File: src/rtl/fetch_unit_pkg.sv
// Shared definitions for the instruction fetch unit: FSM encoding and opcode decoding.
package fetch_unit_pkg;

    typedef enum logic [2:0] {
        ST_IDLE  = 3'd0,
        ST_FETCH = 3'd1,
        ST_ISSUE = 3'd2,
        ST_WAIT  = 3'd3,
        ST_FAULT = 3'd4
    } fetch_state_t;

    localparam int         OPC_HI  = 10;
    localparam int         OPC_LO  = 7;
    localparam logic [3:0] OPC_MVI = 4'b0001;

    // mvi carries an immediate in the following ROM word
    function automatic logic is_mvi(input logic [15:0] iw);
        return (iw[OPC_HI:OPC_LO] == OPC_MVI);
    endfunction

endpackage

File: src/rtl/fetch_unit_if.sv
// Bus between the fetch unit, its instruction ROM and the processor it feeds.
interface fetch_unit_if #(
    parameter int AW = 8
);
    logic          Start;
    logic          Stop;
    logic [15:0]   MemData;
    logic          Done;
    logic [AW-1:0] ADDR;
    logic [15:0]   DIN;
    logic          Run;
    logic          Busy;
    logic          Err;
    logic [15:0]   InstrCount;

    modport master (
        input  Start, Stop, MemData, Done,
        output ADDR, DIN, Run, Busy, Err, InstrCount
    );

    modport slave (
        output Start, Stop, MemData, Done,
        input  ADDR, DIN, Run, Busy, Err, InstrCount
    );

endinterface

File: src/rtl/fetch_unit_upcount_sat.sv
// Up-counter with synchronous clear that sticks at all-ones instead of wrapping.
module upcount_sat #(
    parameter int W = 16
) (
    input  logic         clk,
    input  logic         rst_n,
    input  logic         clr,
    input  logic         en,
    output logic [W-1:0] count
);

    localparam logic [W-1:0] CNT_MAX = {W{1'b1}};

    // Count register: clear has priority over increment
    always_ff @(posedge clk or negedge rst_n) begin
        if (!rst_n) begin
            count <= '0;
        end else if (clr) begin
            count <= '0;
        end else if (en && (count != CNT_MAX)) begin
            count <= count + W'(1);
        end else begin
            count <= count;
        end
    end

endmodule

File: src/rtl/fetch_unit.sv
// Fetches instructions from a synchronous ROM, hands them to a processor and
// waits for completion, with a watchdog that latches a fault on a hung processor.
module fetch_unit
    import fetch_unit_pkg::*;
#(
    parameter int AW       = 8,
    parameter int WD_LIMIT = 15
) (
    input  logic          Clock,
    input  logic          Resetn,
    fetch_unit_if.master  bus
);

    localparam int             WDW     = (WD_LIMIT < 2) ? 1 : $clog2(WD_LIMIT + 1);
    localparam logic [WDW-1:0] WD_LAST = WDW'((WD_LIMIT > 0) ? (WD_LIMIT - 1) : 0);

    fetch_state_t  state_r;
    fetch_state_t  state_nxt_s;
    logic [AW-1:0] pc_r;
    logic [AW-1:0] pc_nxt_s;
    logic [AW-1:0] step_s;
    logic [15:0]   iw_r;
    logic [15:0]   iw_nxt_s;
    logic [AW-1:0] addr_r;
    logic [AW-1:0] addr_nxt_s;
    logic          run_r;
    logic          run_nxt_s;
    logic          busy_r;
    logic          busy_nxt_s;
    logic          err_r;
    logic          err_nxt_s;
    logic [15:0]   din_s;
    logic [WDW-1:0] wd_count_s;
    logic [15:0]   instr_count_s;
    logic          start_ok_s;
    logic          wd_clr_s;
    logic          wd_en_s;
    logic          cnt_en_s;

    assign start_ok_s = (state_r == ST_IDLE) && bus.Start && !bus.Stop;
    assign wd_clr_s   = (state_r == ST_ISSUE);
    assign wd_en_s    = (state_r == ST_WAIT) && !bus.Done;
    assign cnt_en_s   = (state_r == ST_WAIT) && bus.Done;

    upcount_sat #(.W(WDW)) u_watchdog (
        .clk   (Clock),
        .rst_n (Resetn),
        .clr   (wd_clr_s),
        .en    (wd_en_s),
        .count (wd_count_s)
    );

    upcount_sat #(.W(16)) u_instr_count (
        .clk   (Clock),
        .rst_n (Resetn),
        .clr   (start_ok_s),
        .en    (cnt_en_s),
        .count (instr_count_s)
    );

    // State, datapath and registered output flops
    always_ff @(posedge Clock or negedge Resetn) begin
        if (!Resetn) begin
            state_r <= ST_IDLE;
            pc_r    <= '0;
            iw_r    <= 16'h0000;
            addr_r  <= '0;
            run_r   <= 1'b0;
            busy_r  <= 1'b0;
            err_r   <= 1'b0;
        end else begin
            state_r <= state_nxt_s;
            pc_r    <= pc_nxt_s;
            iw_r    <= iw_nxt_s;
            addr_r  <= addr_nxt_s;
            run_r   <= run_nxt_s;
            busy_r  <= busy_nxt_s;
            err_r   <= err_nxt_s;
        end
    end

    // Next-state decode; FAULT only exits through reset
    always_comb begin
        state_nxt_s = state_r;
        case (state_r)
            ST_IDLE: begin
                if (start_ok_s) begin
                    state_nxt_s = ST_FETCH;
                end else begin
                    state_nxt_s = ST_IDLE;
                end
            end
            ST_FETCH: state_nxt_s = ST_ISSUE;
            ST_ISSUE: state_nxt_s = ST_WAIT;
            ST_WAIT: begin
                if (bus.Done) begin
                    if (bus.Stop) begin
                        state_nxt_s = ST_IDLE;
                    end else begin
                        state_nxt_s = ST_FETCH;
                    end
                end else if (wd_count_s >= WD_LAST) begin
                    state_nxt_s = ST_FAULT;
                end else begin
                    state_nxt_s = ST_WAIT;
                end
            end
            ST_FAULT: state_nxt_s = ST_FAULT;
            default:  state_nxt_s = ST_IDLE;
        endcase
    end

    // PC and instruction-word updates; PC wraps modulo 2^AW
    always_comb begin
        pc_nxt_s = pc_r;
        iw_nxt_s = iw_r;
        if (is_mvi(iw_r)) begin
            step_s = AW'(2);
        end else begin
            step_s = AW'(1);
        end
        if (start_ok_s) begin
            pc_nxt_s = '0;
        end else if (cnt_en_s) begin
            pc_nxt_s = pc_r + step_s;
        end else begin
            pc_nxt_s = pc_r;
        end
        if (state_r == ST_ISSUE) begin
            iw_nxt_s = bus.MemData;
        end else begin
            iw_nxt_s = iw_r;
        end
    end

    // Outputs decoded from the upcoming state so the flops line up with it
    always_comb begin
        addr_nxt_s = '0;
        run_nxt_s  = 1'b0;
        busy_nxt_s = 1'b0;
        err_nxt_s  = 1'b0;
        case (state_nxt_s)
            ST_IDLE: begin
                addr_nxt_s = '0;
            end
            ST_FETCH: begin
                addr_nxt_s = pc_nxt_s;
                busy_nxt_s = 1'b1;
            end
            ST_ISSUE, ST_WAIT: begin
                addr_nxt_s = pc_nxt_s + AW'(1);
                run_nxt_s  = 1'b1;
                busy_nxt_s = 1'b1;
            end
            ST_FAULT: begin
                busy_nxt_s = 1'b1;
                err_nxt_s  = 1'b1;
            end
            default: begin
                addr_nxt_s = '0;
            end
        endcase
    end

    // ROM data passes straight through while an instruction is outstanding
    always_comb begin
        if ((state_r == ST_ISSUE) || (state_r == ST_WAIT)) begin
            din_s = bus.MemData;
        end else begin
            din_s = 16'h0000;
        end
    end

    assign bus.ADDR       = addr_r;
    assign bus.DIN        = din_s;
    assign bus.Run        = run_r;
    assign bus.Busy       = busy_r;
    assign bus.Err        = err_r;
    assign bus.InstrCount = instr_count_s;

endmodule
File: src/flat_wrapper.sv
// flat-port wrapper written by rule: the top's interface ports become plain ports
module fetch_unit_flat import fetch_unit_pkg::*;
#(
    parameter int AW       = 8,
    parameter int WD_LIMIT = 15
)
  (Clock, Resetn, bus_Start, bus_Stop, bus_MemData, bus_Done, bus_ADDR, bus_DIN, bus_Run, bus_Busy, bus_Err, bus_InstrCount);
  fetch_unit_if #(.AW(AW)) bus_i ();
  input  logic Clock;
  input  logic Resetn;
  input wire logic [$bits(bus_i.Start)-1:0] bus_Start;
  input wire logic [$bits(bus_i.Stop)-1:0] bus_Stop;
  input wire logic [$bits(bus_i.MemData)-1:0] bus_MemData;
  input wire logic [$bits(bus_i.Done)-1:0] bus_Done;
  output wire logic [$bits(bus_i.ADDR)-1:0] bus_ADDR;
  output wire logic [$bits(bus_i.DIN)-1:0] bus_DIN;
  output wire logic [$bits(bus_i.Run)-1:0] bus_Run;
  output wire logic [$bits(bus_i.Busy)-1:0] bus_Busy;
  output wire logic [$bits(bus_i.Err)-1:0] bus_Err;
  output wire logic [$bits(bus_i.InstrCount)-1:0] bus_InstrCount;
  assign bus_i.Start = bus_Start;
  assign bus_i.Stop = bus_Stop;
  assign bus_i.MemData = bus_MemData;
  assign bus_i.Done = bus_Done;
  assign bus_ADDR = bus_i.ADDR;
  assign bus_DIN = bus_i.DIN;
  assign bus_Run = bus_i.Run;
  assign bus_Busy = bus_i.Busy;
  assign bus_Err = bus_i.Err;
  assign bus_InstrCount = bus_i.InstrCount;
  fetch_unit #(.AW(AW), .WD_LIMIT(WD_LIMIT)) u_core (.Clock(Clock), .Resetn(Resetn), .bus(bus_i));
endmodule
File: config.mk
export PLATFORM = ihp-sg13g2
export DESIGN_NAME = fetch_unit_flat
export DESIGN_NICKNAME = d
export VERILOG_FILES = /design/src/rtl/fetch_unit_pkg.sv /design/src/rtl/fetch_unit_if.sv /design/src/rtl/fetch_unit_upcount_sat.sv /design/src/rtl/fetch_unit.sv /design/src/flat_wrapper.sv
export SDC_FILE = /design/constraint.sdc
export NUM_CORES = 1
export LEC_CHECK = 0
export BUFFER_PORTS_ARGS = -buffer_cell sg13g2_buf_1
export CORE_MARGIN = 25
export CORE_UTILIZATION = 55
export CTS_CLUSTER_DIAMETER = 60
export DETAILED_ROUTE_END_ITERATION = 10
export GPL_TIMING_DRIVEN = 0
export PLACE_DENSITY = 0.89
export SLEW_MARGIN = 20
export SYNTH_ARGS = -nofsm -noshare
export SYNTH_HDL_FRONTEND = slang
export SYNTH_SLANG_ARGS = --single-unit
File: constraint.sdc
create_clock -name Clock -period 1.95 [get_ports Clock]
set_input_delay 0.39 -clock Clock [delete_from_list [all_inputs] [get_ports Clock]]
set_output_delay 0.39 -clock Clock [all_outputs]
set_load 0.005 [all_outputs]
==> results.md, run 1 <==
- Final core occ: 0.685
- Clock Latency Late Sink: 230 ps
- Grt ovf: 0
- # clock sinks: 44
- Yosys top cell area share: 0.511
- Tap Count: 0
- Largest cells by area after synthesis: dfrbpq_1 (51%), nor2_1 (5.9%), and2_1 (4.5%)
- Global-route wire length before repair: 14000 um
- Seq/Total Area, Yosys: 0.511
- Hold Path Class: reg2reg
- DP Area: 4780 um^2
- Endpoint type of the worst setup path: flip-flop
- Die width: 138 um
- Die Ht: 138 um
- RSZ-0062 raised after global routing: false
- Worst endpoint data arrival time: 1910 ps
- WP data required: 2050 ps
- I/O Pins: 64
- Drt drc: 0
- Critical path class: reg2reg
- DR vias/cell: 6.16
- Final Instance Area: 4950 um^2
- Avg Synthesized Cell Area: 16.7 um^2
- Netlist Area Pre-Place: 4220 um^2
- CTS resizes: 0
- Achievable Freq: 0.553 GHz
- Post-Synthesis Cells: 253
- Clock Tree Buf Depth: 2
- CTS root buf: buf_4
- Layout cell share with drive strength beyond 1: 0.0493
- Startpoint types: flip-flop
- Max-cap violation count: 0
- Fin crit share: 0.928
- Ant diodes: 0
- Htree depth: 3
- Relative slew slack: 0.826
- Starting density of the core: 0.584
- Final nets: 364
- CP Max Fanout: 8
- Outcome: completed
- Pre-antenna DRT Iters: 4
- #FFs+latches synth: 44
- VDD IR-drop max: 3.78 mV
- Routed Wire Length: 8970 um
- Max-fanout violation count: 0
- Clock-pin slew on the worst setup and hold paths: 40 ps
- Post-synth top area cell: dfrbpq_1
- CTS buffer count: 9
- Routed Antenna Nets: 0
- Setup TNS: 0 ps
- Fin crit period: 1810 ps
- DR vias: 2124
- Initial antenna violation count: 0
- Syn Nets: 274
- Pin count of the biggest net entering global routing: 9
- Detailed Route Iter0 Violations: 137
- Drt wl/cell: 26.0 um
- Die Area: 18900 um^2
- Final Skew: 5.09 ps
- Final setup fails: 0
- Row count: 22
- All-Layer GR Usage: 0.0649
- Worst Max-Slew Pin Slew: 436 ps
- Final hold vios: 0
- Core ar.: 7220 um^2
- PD cells: 581 nW/um^2
- TritonCTS clock tree: done
- Number of global-route vias before repair: 2089
- Number of port buffers: 63
- Post-DP HPWL: 7190 um
- GPL Wtd Cong: 0.500
- Area growth from synthesis to layout: 17.4%
- Yosys Warn Count: 1
- Unique masters post-synth: 31
- Leakage: 166 nW
- Max-slew violations: 0
==> cells in the mapped netlist (all sizes together) <==
cell,count
and3,1
xor2,10
or3,3
a22oi,2
nor2b,4
and2,21
xnor2,7
nand2b,6
nand4,6
a21o,3
buf,7
and4,2
a21oi,16
nand3b,5
nor2,34
nand2,20
or2,2
dfrbpq,44
o21ai,14
nor3,8
a221oi,4
mux2,8
inv,11
nand3,14
or4,1
==> critical path, stage by stage (launching register included) <==
cell      delay (ps)
dfrbpq_1         260
nor2b_2          160
buf_8             90
buf_1            170
nand2_2          150
or3_1            190
a221oi_1         240
and4_1           250
o21ai_1           70
a21oi_1           90
==> state kept, by name (all words and copies together), names as in the netlist <==
signal and cells:
u_core.bus.Err 1, u_core.state_r 2, u_core.iw_r 4, u_core.pc_r 8, u_core.u_watchdog.count 4, u_core.bus.ADDR 8
u_core.bus.Busy 1, u_core.u_instr_count.count 16
==> cell type report <==
type	count	area, um^2
buffer	7	92.5
clock buffer	9	131
clock inverter	4	21.8
fill	360	2280
inverter	11	59.9
multi-input combinational	191	1910
sequential	44	2160
timing repair buffer	79	581
==> metrics by stage <==
step                setup WS, ps  std cells  power (mW)  hold slack, ps
finish                       141        345        2.88             311
floorplan                    558        253        2.21             262
detailed placement           161        331        2.51             298
CTS                          131        344        2.89             310
global placement             234        316        2.45             277
global route                3.61        345        3.05             322
==> layer usage <==
metal | GRT usage | up-vias | wire [um]
Metal1 | - | 1090 | -
Metal2 | 0.173 | 951 | 4860
Metal3 | 0.0948 | 81 | 3720
Metal4 | 0.000470 | 2 | 386
Metal5 | 0 | - | 7
==> logic make-up after synthesis <==
kind of cell,synth area share
mux,0.0344
compound gates,0.0938
xor+xnor,0.0585
flops,0.511
buf+inv,0.0361
simple gates,0.266
==> path summary, 6_finish.rpt <==
path                                                   startpoint                                        end  slack (ps)  cells after the start
max                                   u_core.state_r[1]$_DFF_PN0_               u_core.bus.ADDR[6]$_DFF_PN0_         140                      9
min in group asynchronous                                  Resetn                   u_core.pc_r[5]$_DFF_PN0_         520                      2
max reg2reg                           u_core.state_r[1]$_DFF_PN0_               u_core.bus.ADDR[6]$_DFF_PN0_         140                      9
min reg2reg                u_core.u_watchdog.count[0]$_DFFE_PN0P_     u_core.u_watchdog.count[0]$_DFFE_PN0P_         310                      2
min                        u_core.u_watchdog.count[0]$_DFFE_PN0P_     u_core.u_watchdog.count[0]$_DFFE_PN0P_         310                      2
max in group asynchronous                                  Resetn  u_core.u_instr_count.count[2]$_DFFE_PN0P_        1070                      3
==> repair_timing <==
| item | in CTS | in global routing |
|---|---|---|
| hold buffers | 0 | 0 |
| setup buffers | 0 | 1 |
| setup endpoints to repair | 0 | 2 |
==> cell usage in the layout, fill, tap and decap left out <==
master and instances:
nand3b_1 5, a21oi_1 15, nand2_1 19, nor2b_2 1, xor2_1 10, buf_2 1, or3_1 3, or2_1 2
buf_8 2, nor2b_1 3, nand2b_1 6, dfrbpq_1 44, o21ai_1 14, a221oi_1 4, or4_1 1, nand4_1 6
inv_1 15, nor3_1 8, xnor2_1 7, nand2_2 1, buf_4 11, and4_1 2, and3_1 1, a21o_1 3
mux2_1 8, nand3_1 14, and2_1 21, nor2_1 34, a21oi_2 1, buf_1 81, a22oi_1 2
==> power by group <==
part           total (mW)  switching, mW  internal (mW)
sequential           1.68          0.114           1.56
clock               0.373          0.197          0.176
combinational       0.830          0.456          0.374
total                2.88          0.767           2.11
(Power assumes the default switching activity.)
==> run 2, diff against run 1 <==
Settings changed: CORE_UTILIZATION 55 to 58, CTS_CLUSTER_DIAMETER 60 to default, GPL_TIMING_DRIVEN 0 to default, PLACE_DENSITY 0.89 to 0.93.
==> run 2 against run 1 <==
Compared with the run above: sequential share of layout area is 0.85 points higher; die area is 3.3% lower; maximum frequency is 9.9% higher; critical path depth is 2 lower; clock power is 2% lower; design area is 1.9% lower; flip-flop and latch count stayed put; routed wire length is 10% lower; non-clock buffer count is 7 lower; clock skew is 5.1 ps higher; via count is 6.5% lower; global-route usage is 0.21 points lower; largest cell class unchanged; highest routed layer is now Metal4.
==> results.md, run 2 (synthesized netlist as in run 1, its figures left out) <==
- Pre-CTS setup slack: 245 ps (+83.8 ps)
- WP buf/inv: 0 (-2)
- Post-DP HPWL: 6630 um (-7.7%)
- All-Layer GR Usage: 0.0628 (-0.00210)
- Global-route wire length before repair: 12600 um (-10%)
- Outcome: completed
- Starting density of the core: 0.600 (+0.0166)
- Final nets: 357 (-1.9%)
- Tap Count: 0 (unchanged)
- Die width: 135 um (-1.7%)
- Leakage: 158 nW (-5.1%)
- Most flops, register: u_core.u_instr_count.count
- GPL Wtd Cong: 0.573 (+15%)
- Max-slew violations: 0 (unchanged)
- RSZ-0062 raised after global routing: false
- Worst endpoint data arrival time: 1750 ps (-160 ps)
- Max-fanout violation count: 0 (unchanged)
- Drt wl/cell: 23.8 um (-8.3%)
- Grt ovf: 0 (unchanged)
- PD cells: 576 nW/um^2 (-0.97%)
- Seq pwr share: 0.600 (+0.018)
- Final Instance Area: 4860 um^2 (-1.9%)
- CTS buffer count: 9 (unchanged)
- Row count: 22 (unchanged)
- Achievable Freq: 0.608 GHz (+9.9%)
- Relative slew slack: 0.837 (+0.0108)
- Post-CTS Setup Inserts: 0 (unchanged)
- Pin count of the biggest net entering global routing: 9 (unchanged)
- Total power: 2.80 mW (-2.9%)
- Most common cell after layout, fill and taps aside: buf_1
- Max FFs per register: 16 (unchanged)
- Max Used Layer: Metal4
- DR vias/cell: 5.87 (-4.6%)
- CP Cell Sequence: nor2b_2 -> nand2_2 -> nand2b_1 -> nor3_1 -> nand2_1 -> xor2_1 -> nor2_1
- Final setup fails: 0 (unchanged)
- Fin crit share: 0.844 (-0.0835)
- Sw Share: 0.261 (-0.00573)
- Fin crit period: 1650 ps (-163 ps)
- Endpoint type of the worst setup path: flip-flop
- Worst Max-Slew Pin Slew: 409 ps (-27.0 ps)
- I/O Pins: 64 (unchanged)
- Die Area: 18300 um^2 (-3.3%)
- Clock-pin slew on the worst setup and hold paths: 40 ps (about the same)
- TritonCTS clock tree: done
- Final Skew: 10.2 ps (+5.08 ps)
- CTS Hold Buffers Added: 0 (unchanged)
- Max-cap violation count: 0 (unchanged)
- Metal4 WL post-DR: 252 um (-35%)
- DR vias: 1985 (-6.5%)
- Die Ht: 135 um (-1.7%)
- Drt drc: 0 (unchanged)
- Most frequent cells in the layout: buf_1 (76), dfrbpq_1 (44), nor2_1 (34), and2_1 (21), nand2_1 (19)
- CP startpoint: u_core.state_r[1]$_DFF_PN0_
- Core ar.: 7030 um^2 (-2.8%)
- Layout cell share with drive strength beyond 1: 0.0444 (-0.00490)
- Clock share of power: 0.130 (about the same)
- VDD IR-drop max: 4.86 mV (+29%)
- CP delay by family, top: simple AND/OR/NAND/NOR gates
- Routed Wire Length: 8060 um (-10%)
- CTS root buf: buf_4
- Critical R2R Launch: u_core.state_r[1]$_DFF_PN0_
- Pre-antenna DRT Iters: 4 (unchanged)
- Clock Tree Buf Depth: 2 (unchanged)
- Area growth from synthesis to layout: 15.1%
- Startpoint types: flip-flop
- Setup TNS: 0 ps (unchanged)
- Critical path class: reg2reg
- DP Area: 4700 um^2 (-1.7%)
- Worst Min Path Start: u_core.u_watchdog.count[3]$_DFFE_PN0P_
- Initial antenna violation count: 0 (unchanged)
- Int Pwr: 2.07 mW (-2.1%)
- Comb power frac: 0.269 (-0.019)
- Crit path setup slack, layout: 304 ps (+163 ps)
- Slowest cell on the critical path: nor3_1
- Htree depth: 3 (unchanged)
- Clock Latency Late Sink: 230 ps (about the same)
- WL Metal3: 3680 um (-1.1%)
- Ant diodes: 0 (unchanged)
- Wl on Metal2: 4130 um (-15%)
- Psw: 0.729 mW (-5.0%)
- Number of port buffers: 63 (unchanged)
- Hold Path Class: reg2reg
- Routed Antenna Nets: 0 (unchanged)
- # clock sinks: 44 (unchanged)
- Number of global-route vias before repair: 1983 (-5.1%)
- CP Max Fanout: 8 (unchanged)
- Max incr delay on CP: 360 ps (+100 ps)
- Detailed Route Iter0 Violations: 105 (-23%)
- WP data required: 2050 ps (about the same)
- Final hold vios: 0 (unchanged)
- CTS resizes: 0 (unchanged)
run 2: cell count changes in the layout (fill, tap and decap cells not counted), sizes merged:
| cell | delta |
|---|---|
| buf | -7 |
run 2: final cells by class:
cell class / instances / area, um^2
clock buffer: 9 / 131
clock inverter: 4 / 21.8
fill: 348 / 2170
inverter: 11 / 59.9
multi-input combinational: 191 / 1910
sequential: 44 / 2160
timing repair buffer: 79 / 579
run 2: worst min-delay path: cells and delay by family, from the launching register on:
kind,cells,cell delay (ps)
compound gates,1,50
flops,1,180
buf+inv,1,40
run 2: through the flow:
| stage | std cells | utilization | hold slack (ps) |
|---|---|---|---|
| detailed placement | 325 | 0.669 | 286 |
| global placement | 325 | 0.669 | 274 |
| global route | 338 | 0.691 | 314 |
| CTS | 338 | 0.691 | 299 |
| finish | 338 | 0.691 | 301 |
| floorplan | 253 | - | 262 |
run 2: path summary, 6_finish.rpt:
kind | end | slack [ps] | depth (start not counted)
max | u_core.pc_r[7]$_DFF_PN0_ | 300 | 7
min | u_core.u_watchdog.count[3]$_DFFE_PN0P_ | 300 | 2
max reg2reg | u_core.pc_r[7]$_DFF_PN0_ | 300 | 7
min reg2reg | u_core.u_watchdog.count[3]$_DFFE_PN0P_ | 300 | 2
max in group asynchronous | u_core.u_instr_count.count[14]$_DFFE_PN0P_ | 1100 | 3
min in group asynchronous | u_core.pc_r[0]$_DFF_PN0_ | 490 | 1
run 2: power groups by stage:
stage	registers (mW)	logic, mW	clock network [mW]
floorplan	1.67	0.543	0
global placement	1.69	0.727	0
detailed placement	1.69	0.752	0
CTS	1.68	0.760	0.374
global route	1.70	0.849	0.403
finish	1.68	0.753	0.365
run 2: per-layer routing:
metal   global-route usage  vias to the layer above
Metal5                   0                        -
Metal4                   0                        0
Metal3              0.0991                       53
Metal2               0.159                      867
Metal1                   -                     1065
==> run 3, diff against run 2 <==
Settings changed: CORE_UTILIZATION 58 to 48, PLACE_DENSITY 0.93 to 0.83.
Clock period 1.95 ns to 1.5 ns, I/O delays scaled along.
==> run 3 against run 2 <==
Compared with the run above: worst hold slack lost 28 ps; largest cell class unchanged; sequential power grew 30%; first-iteration DRC count grew 1.9%; combinational power grew 38%; via count grew 0.55%; maximum frequency grew 14%; largest power group unchanged; setup slack lost 250 ps; non-clock buffer count grew 15.
==> results.md, run 3 (synthesized netlist as in run 1, its figures left out) <==
- Endpoint type of the worst setup path: flip-flop
- Final Skew: 6.10 ps (-4.07 ps)
- Max FFs per register: 16 (unchanged)
- Fin crit period: 1450 ps (-198 ps)
- Detailed Route Iter0 Violations: 107 (+1.9%)
- Hold Path Class: in2reg
- Metal4 WL post-DR: 183 um (-27%)
- Grt ovf: 0 (unchanged)
- Row count: 24 (+9.1%)
- Final nets: 372 (+4.2%)
- Most common cell after layout, fill and taps aside: buf_1
- Core ar.: 8450 um^2 (+20%)
- Pre-CTS setup slack: -33.1 ps (-278 ps)
- CP Max Fanout: 8 (unchanged)
- DR vias: 1996 (+0.55%)
- Die Area: 20700 um^2 (+13%)
- Worst Max-Slew Pin Slew: 283 ps (-125 ps)
- Ant diodes: 0 (unchanged)
- CTS buffer count: 9 (unchanged)
- Post-DP HPWL: 6870 um (+3.6%)
- Fillers: 459 (+32%)
- Starting density of the core: 0.499 (-0.101)
- Number of global-route vias before repair: 2021 (+1.9%)
- Fin crit share: 0.965 (+0.121)
- CP Cell Sequence: nor2b_2 -> nand2_2 -> or3_1 -> a221oi_1 -> nand3_1 -> buf_1 -> o21ai_1 -> o21ai_1
- Drt wl/cell: 23.7 um (-0.59%)
- Achievable Freq: 0.691 GHz (+14%)
- TritonCTS clock tree: done
- Leakage: 237 nW (+50%)
- Drt drc: 0 (unchanged)
- Clock Tree Buf Depth: 2 (unchanged)
- Critical path class: reg2reg
- I/O Pins: 64 (unchanged)
- WP data required: 1610 ps (-440 ps)
- Die width: 144 um (+6.3%)
- Max incr delay on CP: 230 ps (-130 ps)
- Pre-antenna DRT Iters: 4 (unchanged)
- Layout cell share with drive strength beyond 1: 0.0652 (+0.0208)
- Outcome: completed
- Routed Antenna Nets: 0 (unchanged)
- Clock-pin slew on the worst setup and hold paths: 50 ps (about the same)
- WL Metal3: 3340 um (-9.2%)
- Max-slew violations: 0 (unchanged)
- Wl on Metal2: 4840 um (+17%)
- Slowest cell on the critical path: dfrbpq_2
- Max-fanout violation count: 0 (unchanged)
- Htree depth: 3 (unchanged)
- # clock sinks: 44 (unchanged)
- GPL Wtd Cong: 0.504 (-12%)
- Area growth from synthesis to layout: 18.7%
- Relative slew slack: 0.887 (+0.0501)
- Global-route wire length before repair: 13000 um (+3.4%)
- Most frequent cell on the critical path: o21ai_1
- Number of port buffers: 63 (unchanged)
- Tap Count: 0 (unchanged)
- CTS Hold Buffers Added: 0 (unchanged)
- Pin count of the biggest net entering global routing: 9 (unchanged)
- Final hold vios: 0 (unchanged)
- Most frequent cells in the layout: buf_1 (87), dfrbpq_1 (42), nor2_1 (34), and2_1 (21), nand2_1 (19)
- All-Layer GR Usage: 0.0571 (-0.00571)
- Max-cap violation count: 0 (unchanged)
- Final Instance Area: 5010 um^2 (+3.1%)
- Final setup fails: 0 (unchanged)
- CTS root buf: buf_4
- Worst endpoint data arrival time: 1560 ps (-190 ps)
- DP Area: 4800 um^2 (+2.0%)
- VDD IR-drop max: 8.01 mV (+65%)
- Crit path setup slack, layout: 52.1 ps (-252 ps)
- Clock Latency Late Sink: 230 ps (about the same)
- Initial antenna violation count: 0 (unchanged)
- PD cells: 742 nW/um^2 (+29%)
- Startpoint types: flip-flop
- Die Ht: 144 um (+6.3%)
- Most flops, register: u_core.u_instr_count.count
- DR vias/cell: 5.65 (-3.7%)
- Routed Wire Length: 8370 um (+3.8%)
## run 3: cell types whose count changed in the layout (fill, tap and decap cells not counted), sizes merged
| cell | delta |
|---|---|
| buf | +15 |
## run 3: critical path: cells and delay by family (launching register included)
kind                   cells  cell delay [ps]
and+or+nand+nor            4              620
DFF                        1              230
buffers and inverters      1              110
AOI/OAI and AO/OA          3              370
## run 3: routing by layer
metal | GRT usage | part of all wire
Metal5 | 0 | 0
Metal4 | 0 | 0.022
Metal2 | 0.156 | 0.58
Metal3 | 0.0810 | 0.40
## run 3: cell type report
type,instances,area (um^2),area share
Clock buffer,9,131,0.0261
Timing Repair Buffer,94,715,0.143
Clock inverter,4,21.8,0.00435
Sequential cell,44,2160,0.431
Inverter,11,59.9,0.0120
Multi-Input combinational cell,191,1920,0.383
## run 3: timing repair
action | in CTS | in global routing
pin swaps | 0 | 3
gates cloned | 0 | 0
resized for setup | 3 | 6
setup endpoints to repair | 7 | 10
setup buffers | 0 | 3
## run 3: worst paths after layout
path,slack [ps],endpoint,cells past startpoint,startpoint
worst max register to register,50,u_core.bus.ADDR[7]$_DFF_PN0_,8,u_core.state_r[1]$_DFF_PN0_
worst min-delay path,270,u_core.iw_r[8]$_DFFE_PN0P_,2,bus_MemData[8]
min in group asynchronous,320,u_core.u_instr_count.count[12]$_DFFE_PN0P_,1,Resetn
max in group asynchronous,760,u_core.pc_r[7]$_DFF_PN0_,3,Resetn
worst max-delay path,50,u_core.bus.ADDR[7]$_DFF_PN0_,8,u_core.state_r[1]$_DFF_PN0_
worst min register to register,290,u_core.u_watchdog.count[0]$_DFFE_PN0P_,2,u_core.u_watchdog.count[0]$_DFFE_PN0P_
## run 3: report_power, final
group,switching [mW],internal (mW)
Clock,0.255,0.228
Sequential,0.157,2.03
Combinational,0.561,0.478
## run 3: metrics by stage
step	hold WS [ps]	power, mW	TNS [ps]	cells	util
floorplan	262	2.87	0	253	-
global placement	273	3.17	0	337	0.568
detailed placement	283	3.22	-33.1	337	0.568
CTS	267	3.71	0	350	0.587
global route	263	3.95	-7.32	353	0.593
finish	272	3.71	0	353	0.593
